--- src/rtl/axi_pkg.sv ---
// Shared AXI write-address constants and the arbiter FSM state type.
package axi_pkg;

  localparam int AXI_ID_BITS   = 4;
  localparam int AXI_ADDR_BITS = 32;
  localparam int AXI_LEN_BITS  = 4;
  localparam int AXI_SIZE_BITS = 3;

  localparam logic [1:0] AXI_BURST_FIXED = 2'b00;
  localparam logic [1:0] AXI_BURST_INCR  = 2'b01;
  localparam logic [1:0] AXI_BURST_WRAP  = 2'b10;

  // IDLE: arbitrating, slave port quiet. BUSY: grant held until AW handshake.
  typedef enum logic {
    IDLE = 1'b0,
    BUSY = 1'b1
  } aw_state_e;

endpackage

--- src/rtl/aw_route_fifo.sv ---
// Routing FIFO recording granted master indices in AW order so the W mux
// can steer write data. Head/valid/full/count come straight from flops.
module aw_route_fifo #(
  parameter int W     = 1,
  parameter int DEPTH = 4,
  localparam int PTR_W = $clog2(DEPTH),
  localparam int CNT_W = PTR_W + 1
) (
  input  logic             clk,
  input  logic             rst,
  input  logic             push,
  input  logic [W-1:0]     din,
  input  logic             pop,
  output logic [W-1:0]     head,
  output logic             valid,
  output logic             full,
  output logic [CNT_W-1:0] count
);

  localparam logic [CNT_W-1:0] FULL_CNT = CNT_W'(DEPTH);

  logic [W-1:0]     mem_q [DEPTH];
  logic [W-1:0]     mem_d [DEPTH];
  logic [PTR_W-1:0] rd_ptr_q, rd_ptr_d;
  logic [PTR_W-1:0] wr_ptr_q, wr_ptr_d;
  logic [CNT_W-1:0] count_q, count_d;
  logic             pop_en;
  logic             push_en;

  // Next-state for storage, pointers and occupancy; empty pops are ignored.
  always_comb begin
    pop_en   = pop && (count_q != '0);
    push_en  = push && ((count_q != FULL_CNT) || pop_en);
    mem_d    = mem_q;
    rd_ptr_d = rd_ptr_q;
    wr_ptr_d = wr_ptr_q;
    count_d  = count_q;
    if (push_en) begin
      mem_d[wr_ptr_q] = din;
      wr_ptr_d        = wr_ptr_q + PTR_W'(1);
    end
    if (pop_en) begin
      rd_ptr_d = rd_ptr_q + PTR_W'(1);
    end
    case ({push_en, pop_en})
      2'b10:   count_d = count_q + CNT_W'(1);
      2'b01:   count_d = count_q - CNT_W'(1);
      default: count_d = count_q;
    endcase
  end

  // State registers, cleared synchronously.
  always_ff @(posedge clk) begin
    if (rst) begin
      for (int i = 0; i < DEPTH; i++) begin
        mem_q[i] <= '0;
      end
      rd_ptr_q <= '0;
      wr_ptr_q <= '0;
      count_q  <= '0;
    end else begin
      mem_q    <= mem_d;
      rd_ptr_q <= rd_ptr_d;
      wr_ptr_q <= wr_ptr_d;
      count_q  <= count_d;
    end
  end

  // Outputs are pure register reads: no path from pop.
  always_comb begin
    head  = mem_q[rd_ptr_q];
    valid = (count_q != '0);
    full  = (count_q == FULL_CNT);
    count = count_q;
  end

endmodule

--- src/rtl/aw_arbiter_mux.sv ---
// Round-robin AW arbiter/mux: NUM_M masters onto one slave AW port.
// Handshake contract: a transfer occurs on a rising edge where the granted
// master's AWVALID and the slave's AWREADY are both high; the grant is held
// from arbitration until that edge and never withdrawn. AWID_S carries the
// granted master index in its top 4 bits so responses can be routed back,
// and each accepted AW pushes that index into the W routing FIFO.
module aw_arbiter_mux
  import axi_pkg::*;
#(
  parameter int NUM_M    = 2,
  parameter int ID_W     = AXI_ID_BITS,
  parameter int ADDR_W   = AXI_ADDR_BITS,
  parameter int LEN_W    = AXI_LEN_BITS,
  parameter int SIZE_W   = AXI_SIZE_BITS,
  parameter int WQ_DEPTH = 4,
  localparam int IDX_W   = (NUM_M > 1) ? $clog2(NUM_M) : 1
) (
  input  logic                     ACLK,
  input  logic                     ARESET,
  input  logic [NUM_M*ID_W-1:0]    AWID_M,
  input  logic [NUM_M*ADDR_W-1:0]  AWADDR_M,
  input  logic [NUM_M*LEN_W-1:0]   AWLEN_M,
  input  logic [NUM_M*SIZE_W-1:0]  AWSIZE_M,
  input  logic [NUM_M*2-1:0]       AWBURST_M,
  input  logic [NUM_M-1:0]         AWVALID_M,
  output logic [NUM_M-1:0]         AWREADY_M,
  output logic [ID_W+4-1:0]        AWID_S,
  output logic [ADDR_W-1:0]        AWADDR_S,
  output logic [LEN_W-1:0]         AWLEN_S,
  output logic [SIZE_W-1:0]        AWSIZE_S,
  output logic [1:0]               AWBURST_S,
  output logic                     AWVALID_S,
  input  logic                     AWREADY_S,
  output logic [IDX_W-1:0]         w_route_idx,
  output logic                     w_route_valid,
  input  logic                     w_route_pop
);

  localparam int CNT_W = $clog2(WQ_DEPTH) + 1;

  aw_state_e        state_q, state_d;
  logic [IDX_W-1:0] grant_q, grant_d;
  logic [IDX_W-1:0] rr_ptr_q, rr_ptr_d;

  logic [IDX_W-1:0] winner;
  logic             winner_found;
  logic             arb_ok;
  logic             hs;

  logic             fifo_push;
  logic             fifo_full;
  logic [CNT_W-1:0] fifo_count;

  // Per-master field views of the flattened input buses.
  logic [ID_W-1:0]   id_arr    [NUM_M];
  logic [ADDR_W-1:0] addr_arr  [NUM_M];
  logic [LEN_W-1:0]  len_arr   [NUM_M];
  logic [SIZE_W-1:0] size_arr  [NUM_M];
  logic [1:0]        burst_arr [NUM_M];

  for (genvar g = 0; g < NUM_M; g++) begin : g_unpack
    assign id_arr[g]    = AWID_M[g*ID_W +: ID_W];
    assign addr_arr[g]  = AWADDR_M[g*ADDR_W +: ADDR_W];
    assign len_arr[g]   = AWLEN_M[g*LEN_W +: LEN_W];
    assign size_arr[g]  = AWSIZE_M[g*SIZE_W +: SIZE_W];
    assign burst_arr[g] = AWBURST_M[g*2 +: 2];
  end

  // Round-robin pick: first requester at or after rr_ptr, wrapping at NUM_M.
  always_comb begin
    int idx;
    winner       = rr_ptr_q;
    winner_found = 1'b0;
    idx          = 0;
    for (int k = 0; k < NUM_M; k++) begin
      idx = int'(rr_ptr_q) + k;
      if (idx >= NUM_M) begin
        idx = idx - NUM_M;
      end
      if (!winner_found && AWVALID_M[idx]) begin
        winner_found = 1'b1;
        winner       = IDX_W'(idx);
      end
    end
  end

  // Grant only while the routing FIFO can take the eventual push.
  always_comb begin
    arb_ok    = (fifo_count < CNT_W'(WQ_DEPTH));
    hs        = (state_q == BUSY) && AWVALID_M[grant_q] && AWREADY_S;
    fifo_push = hs && !fifo_full;
  end

  // FSM state and grant/pointer registers.
  always_ff @(posedge ACLK) begin
    if (ARESET) begin
      state_q  <= IDLE;
      grant_q  <= '0;
      rr_ptr_q <= '0;
    end else begin
      state_q  <= state_d;
      grant_q  <= grant_d;
      rr_ptr_q <= rr_ptr_d;
    end
  end

  // Next-state: IDLE arbitrates, BUSY waits for the handshake.
  always_comb begin
    state_d  = state_q;
    grant_d  = grant_q;
    rr_ptr_d = rr_ptr_q;
    case (state_q)
      IDLE: begin
        if (arb_ok && winner_found) begin
          state_d = BUSY;
          grant_d = winner;
        end
      end
      BUSY: begin
        if (hs) begin
          state_d  = IDLE;
          rr_ptr_d = (grant_q == IDX_W'(NUM_M - 1)) ? '0 : grant_q + IDX_W'(1);
        end
      end
      default: state_d = IDLE;
    endcase
  end

  // Outputs: combinational mux of the granted master in BUSY, all zero in IDLE.
  always_comb begin
    AWID_S     = '0;
    AWADDR_S   = '0;
    AWLEN_S    = '0;
    AWSIZE_S   = '0;
    AWBURST_S  = '0;
    AWVALID_S  = 1'b0;
    AWREADY_M  = '0;
    if (state_q == BUSY) begin
      AWID_S             = {4'(grant_q), id_arr[grant_q]};
      AWADDR_S           = addr_arr[grant_q];
      AWLEN_S            = len_arr[grant_q];
      AWSIZE_S           = size_arr[grant_q];
      AWBURST_S          = burst_arr[grant_q];
      AWVALID_S          = AWVALID_M[grant_q];
      AWREADY_M[grant_q] = AWREADY_S;
    end
  end

  aw_route_fifo #(
    .W     (IDX_W),
    .DEPTH (WQ_DEPTH)
  ) u_route_fifo (
    .clk   (ACLK),
    .rst   (ARESET),
    .push  (fifo_push),
    .din   (grant_q),
    .pop   (w_route_pop),
    .head  (w_route_idx),
    .valid (w_route_valid),
    .full  (fifo_full),
    .count (fifo_count)
  );

endmodule

--- config.mk ---
export PLATFORM = ihp-sg13g2
export DESIGN_NAME = aw_arbiter_mux
export DESIGN_NICKNAME = d
export VERILOG_FILES = /design/src/rtl/axi_pkg.sv /design/src/rtl/aw_route_fifo.sv /design/src/rtl/aw_arbiter_mux.sv
export SDC_FILE = /design/constraint.sdc
export NUM_CORES = 1
export LEC_CHECK = 0
export ABC_CLOCK_PERIOD_IN_PS = 1400
export BUFFER_PORTS_ARGS = -buffer_cell sg13g2_buf_2
export CORE_MARGIN = 25
export CORE_UTILIZATION = 41
export DETAILED_ROUTE_END_ITERATION = 7
export MAX_ROUTING_LAYER = Metal4
export PLACE_DENSITY = 0.8
export RECOVER_POWER = 25
export SLEW_MARGIN = 20
export SYNTH_ARGS = -nofsm -noshare
export SYNTH_HDL_FRONTEND = slang
export SYNTH_SLANG_ARGS = --single-unit
--- constraint.sdc ---
create_clock -name ACLK -period 1.4 [get_ports ACLK]
set_clock_uncertainty 0.1 [all_clocks]
set_input_delay 0.14 -clock ACLK [delete_from_list [all_inputs] [get_ports ACLK]]
set_output_delay 0.14 -clock ACLK [all_outputs]
set_load 0.01 [all_outputs]
==> results.cfg, run 1 <==
[global_route]
track_usage = 0.0943
grt-ovfl-total = 0
antenna_found_initial = 0
grt_pass1_wl_mm = 13.2
grt_pass1_vias = 1798
grt_max_degree = 9

[sta]
setup_slack_ns = 0.0855
period_needed_ns = 1.31
rsz0062_at_grt = false
hold_viol_final = 0
fmax_mhz = 761
drv_fanout = 0
period_share = 0.939
tightest_slew_ns = 0.326
drv_slew = 0
finalSetupViolations = 0
finalSetupTns_ns = 0
slew_headroom = 0.870

[critical_path]
crit_arrival_ns = 1.07
cp-start-kind = flop
startpoint = grant_q$_SDFFE_PP0P_
cp_max_fo = 8
max_stage_delay_ns = 0.21
path_cells = buf_4, buf_2, buf_4, mux2_1, and2_1, buf_2
r2r_start = grant_q$_SDFFE_PP0P_
r2r_slack_ns = 0.12
endpoint_kind = output port
critPathRequiredTime_ns = 1.16
crit_type = reg -> out
path_buf_inv = 4
cp_slowest_cell = dfrbpq_2
cp_top_family = buffers and inverters

[min_path]
hold_class = in -> reg
min-delay-start = ARESET

[routing]
drt_iter0_drc = 160
wl_metal3_mm = 4.54
dr.pass1.iters = 4
via_count = 1867
wire_per_inst_um = 26.0
wl_metal4_um = 86
drc = 0
metal2_length_mm = 5.26
vias_per_cell = 4.90
drt-total-wl_mm = 9.89
ant_nets = 0

[floorplan]
well_tap_count = 0
coreArea_mm2 = 0.00699
ioPinCount = 150
start_util = 0.421
die_width_um = 135
die_y_um = 135
rows = 22
die_area_mm2 = 0.0181

[finish]
drive_gt1_frac = 0.404
post-route-util = 0.633
layout.nets = 479
layout_commonest_cell = buf_2
layout_common_cells = buf_2, and2_1, mux2_1
antenna_cells = 0
stdcell_area_mm2 = 0.00442
syn2layout_area_growth_pct = 50.5

[cts]
path_clk_slew_ns = 0.05
htreeDepth = 1
cts_root_buffer = buf_4
cts_tree = done
ctsHoldBuffers = 0
cts.sinks = 14
clk_latency_ns = 0.18
cts_buffers = 3
cts_buffer_depth = 2

[placed_design]
place_congestion = 0.799
dp_hpwl_mm = 9.01
io_buffers = 146
post-place-ws_ns = 0.0774
placedInstanceArea_mm2 = 0.00435

[pwr]
p_leak_nw = 185
powerDensity_mw_per_mm2 = 261
total_power_mw = 1.15
ir_drop_v = 0.00389

[synth]
synth_comb_area_leader = multiplexers
synth_area_mm2 = 0.00294
ys_seq_elements = 14
yosys_warnings = 1
synth-simple-area-share = 0.285
synth_cell_type_count = 28
seq_area_frac_synth = 0.233
synthMuxAreaShare = 0.304
syn-instance-count = 211
synth_xor_area_frac = 0.0148
synth_compound_area_frac = 0.0766
synth_ff_type = dfrbpq_1
synth_area_per_cell_um2 = 13.9

[job]
drv_cap = 0

[outcome]
status = complete, no violations
Yosys cell counts, types with 3 or more instances:
library cell  count  area, µm²
o21ai_1           6       54.4
nor3_1            3       27.2
dfrbpq_1         14        686
buf_8             3       70.8
inv_1             9       49.0
a21oi_1          10       90.7
nand2_1           6       43.5
and2_1           51        463
nand3_1           7       63.5
buf_1            15        109
mux2_1           46        835
nor2_1           14        102
a21o_1            4       50.8
power by group:
group	switching (mW)	total, mW	internal (mW)
Sequential	0.00687	0.558	0.551
Clock	0.0813	0.161	0.0791
Combinational	0.184	0.434	0.250
Total	0.272	1.15	0.880
state kept, by name, indices dropped and copies added, names as in the netlist:
name and flops:
state_q 1, rr_ptr_q 1, grant_q 1, u_route_fifo.rd_ptr_q 2, u_route_fifo.mem_q 4, u_route_fifo.wr_ptr_q 2
u_route_fifo.count 3
kinds of logic after synthesis:
kind of cell | after synthesis
xor gates and xnor gates | 3
muxes | 48
AOI/OAI and AO/OA | 22
and+or+nand+nor | 94
other | 2
DFF | 14
buffers and inverters | 28
stage by stage:
step / cells / hold WS, ns
finish: 381 / 0.0403
global route: 381 / 0.0394
CTS: 379 / 0.0337
detailed placement: 376 / 0.225
global placement: 376 / 0.219
floorplan: 226 / 0.0958
routing by layer:
metal / track usage / part of all wire / up-vias
Metal5: - / 0 / -
Metal4: 0 / 0.0087 / 0
Metal3: 0.107 / 0.46 / 19
Metal2: 0.171 / 0.53 / 804
Metal1: - / - / 1044
repair_timing:
item	in CTS	in global routing
cloned	0	0
setup endpoints to repair	18	26
resized for setup	3	3
setup buffers	0	2
final cells by class:
class,instances,area (µm²)
Clock buffer,3,43.5
Fill cell,407,2560
Inverter,9,49.0
Multi-Input combinational cell,167,2000
Sequential cell,14,688
Tie cell,17,123
Timing Repair Buffer,171,1520
path summary, 6_finish.rpt:
kind | cells after the start | to
worst max-delay path | 6 | AWADDR_S[18]
worst min-delay path | 2 | grant_q$_SDFFE_PP0P_
worst max register to register | 6 | u_route_fifo.mem_q[2]$_SDFFE_PP0P_
worst min register to register | 2 | rr_ptr_q$_SDFFE_PP0P_
Note: power is estimated with default switching activity, not from simulation.
==> inputs of run 2 (changes only) <==
ABC_CLOCK_PERIOD_IN_PS = 1100   (was 1400)
CORE_UTILIZATION = 38   (was 41)
PLACE_DENSITY = 0.78   (was 0.8)
REMOVE_ABC_BUFFERS = 1   (was not set)
SETUP_SLACK_MARGIN = 0.1   (was not set)
clock period = 1.1 ns   (was 1.4 ns; I/O delays follow)
==> run 2 against run 1 <==
- largest cell class is now non-clock buffers
- sequential power up 27%
- count of clock-buffer cells in the layout unchanged
- wire length up 20%
- power up 42%
- critical path depth down 1
- setup slack worse by 0.14 ns
- highest routed layer unchanged
- cell count up 4.2%
- first-iteration DRC count down 8.1%
- critical endpoint is now AWADDR_S[21]
- combinational power up 67%
- sequential share of layout area down 1.9 points
- the run now ends with negative setup slack unresolved
- clock power up 26%
- global-route usage up 1.1 points
==> results.cfg, run 2 (synthesized netlist as in run 1, its figures left out) <==
[outcome]
status = finished with violations
violations = negative setup slack

[critical_path]
max_stage_delay_ns = 0.22
crit_type = reg -> out
cp_max_fo = 7
cp_top_family = buffers and inverters
r2r_slack_ns = -0.02
r2r_start = grant_q$_SDFFE_PP0P_
path_buf_inv = 3
crit_arrival_ns = 0.95
critPathRequiredTime_ns = 0.89
endpoint_kind = output port
cp_slowest_cell = dfrbpq_2
path_cells = buf_8, buf_8, mux2_1, and2_1, buf_2
cp-start-kind = flop
r2r_cells = 6
regToRegEndpoint = u_route_fifo.count[2]$_SDFFE_PP0P_
cp_common_cell = buf_8

[placed_design]
post-place-ws_ns = -0.0591
dp_hpwl_mm = 9.62
place_congestion = 0.813
placedInstanceArea_mm2 = 0.00444
io_buffers = 146

[sta]
hold_viol_final = 0
drv_slew = 0
slew_headroom = 0.945
setup_slack_ns = -0.0564
period_share = 1.05
finalSetupViolations = 42
period_needed_ns = 1.16
drv_fanout = 0
tightest_slew_ns = 0.137
fmax_mhz = 865
hold_ws_ns = 0.0217
rsz0062_at_grt = true

[pwr]
p_int_mw = 1.25
p_comb_frac = 0.443
ir_drop_v = 0.00337
swShare = 0.239
p_leak_nw = 191
p_sw_mw = 0.393
pwr-share-clk = 0.124
powerDensity_mw_per_mm2 = 324
p_seq_frac = 0.434

[cts]
cts.sinks = 14
clk_latency_ns = 0.18
path_clk_slew_ns = 0.05
cts_buffers = 3
cts_tree = done
cts_buffer_depth = 2
htreeDepth = 1
cts_root_buffer = buf_4

[routing]
drt-total-wl_mm = 11.9
wl_metal3_mm = 6.41
dr.pass1.iters = 4
drc = 0
via_count = 2086
wire_per_inst_um = 29.9
metal2_length_mm = 5.25
drt_iter0_drc = 147
wl_metal4_um = 186
ant_nets = 0
vias_per_cell = 5.25

[global_route]
track_usage = 0.105
grt_pass1_wl_mm = 15.8
grt_pass1_vias = 1987
grt_max_degree = 9
antenna_found_initial = 0
grt-ovfl-total = 0

[min_path]
min-delay-start = ARESET
hold_class = in -> reg
min_path_cells = 2
holdPathEnd = grant_q$_SDFFE_PP0P_

[floorplan]
die_width_um = 138
coreArea_mm2 = 0.00726
start_util = 0.404
die_area_mm2 = 0.0190
well_tap_count = 0
rows = 22
die_y_um = 138
ioPinCount = 150

[finish]
layout_common_cells = buf_2, and2_1, mux2_1
stdcell_area_mm2 = 0.00507
largest_register_ffs = 4
largest_register = u_route_fifo.mem_q
antenna_cells = 0
layout_commonest_cell = buf_2
drive_gt1_frac = 0.471
syn2layout_area_growth_pct = 72.5
layout.nets = 495

[job]
drv_cap = 0
==> run 2: cell count changes in the layout (fill, tap and decap cells not counted), sizes merged <==
| cell | change |
|---|---|
| buf | +16 |
==> run 2: final cells by class <==
type | count | area, µm²
Clock buffer | 3 | 43.5
Fill cell | 332 | 2200
Inverter | 9 | 49.0
Multi-Input combinational cell | 167 | 2040
Sequential cell | 14 | 691
Tie cell | 17 | 123
Timing Repair Buffer | 187 | 2120
==> run 2: timing repair <==
| action | 4_1_cts | 5_1_grt |
|---|---|---|
| hold buffers | 0 | 0 |
| resized for setup | 49 | 14 |
| pin swaps | 16 | 7 |
| setup buffers | 7 | 4 |
| setup endpoints to repair | 57 | 62 |
==> run 2: per-stage QoR <==
stage / setup TNS [ns] / total power, mW / utilization / cells
5_1_grt: -3.62 / 1.72 / 0.697 / 397
4_1_cts: -0.781 / 1.58 / 0.672 / 393
3_3_place_gp: -0.356 / 1.28 / 0.611 / 383
3_5_place_dp: -0.873 / 1.28 / 0.611 / 383
2_1_floorplan: -28.84 / 1.01 / - / 207
6_report: -0.974 / 1.64 / 0.697 / 397
==> run 2: how the worst max path moves through the flow <==
stage	cells past startpoint	start	end
detailed placement	5	grant_q$_SDFFE_PP0P_	AWADDR_S[10]
global route	7	grant_q$_SDFFE_PP0P_	u_route_fifo.mem_q[2]$_SDFFE_PP0P_
floorplan	4	grant_q$_SDFFE_PP0P_	u_route_fifo.mem_q[0]$_SDFFE_PP0P_
global placement	5	grant_q$_SDFFE_PP0P_	AWADDR_S[22]
finish	5	grant_q$_SDFFE_PP0P_	AWADDR_S[21]
CTS	5	grant_q$_SDFFE_PP0P_	AWLEN_S[1]
==> run 2: worst register-to-register path, stage delays in order, from the launching register on <==
cell      delay, ns
dfrbpq_2       0.22
buf_8          0.09
mux2_2         0.18
nand4_1        0.16
buf_1          0.12
nor3_2         0.08
nor4_1         0.05
==> run 2: per-layer routing <==
metal,share of wire,global-route usage
Metal4,0.016,0
Metal5,0,-
Metal2,0.44,0.158
Metal3,0.54,0.146
==> run 2: power groups by stage <==
| stage | Combinational (mW) | Clock (mW) | Sequential (mW) |
|---|---|---|---|
| finish | 0.726 | 0.203 | 0.711 |
| global route | 0.773 | 0.232 | 0.711 |
| CTS | 0.660 | 0.211 | 0.709 |
| detailed placement | 0.567 | 0 | 0.718 |
| global placement | 0.561 | 0 | 0.717 |
| floorplan | 0.253 | 0 | 0.753 |
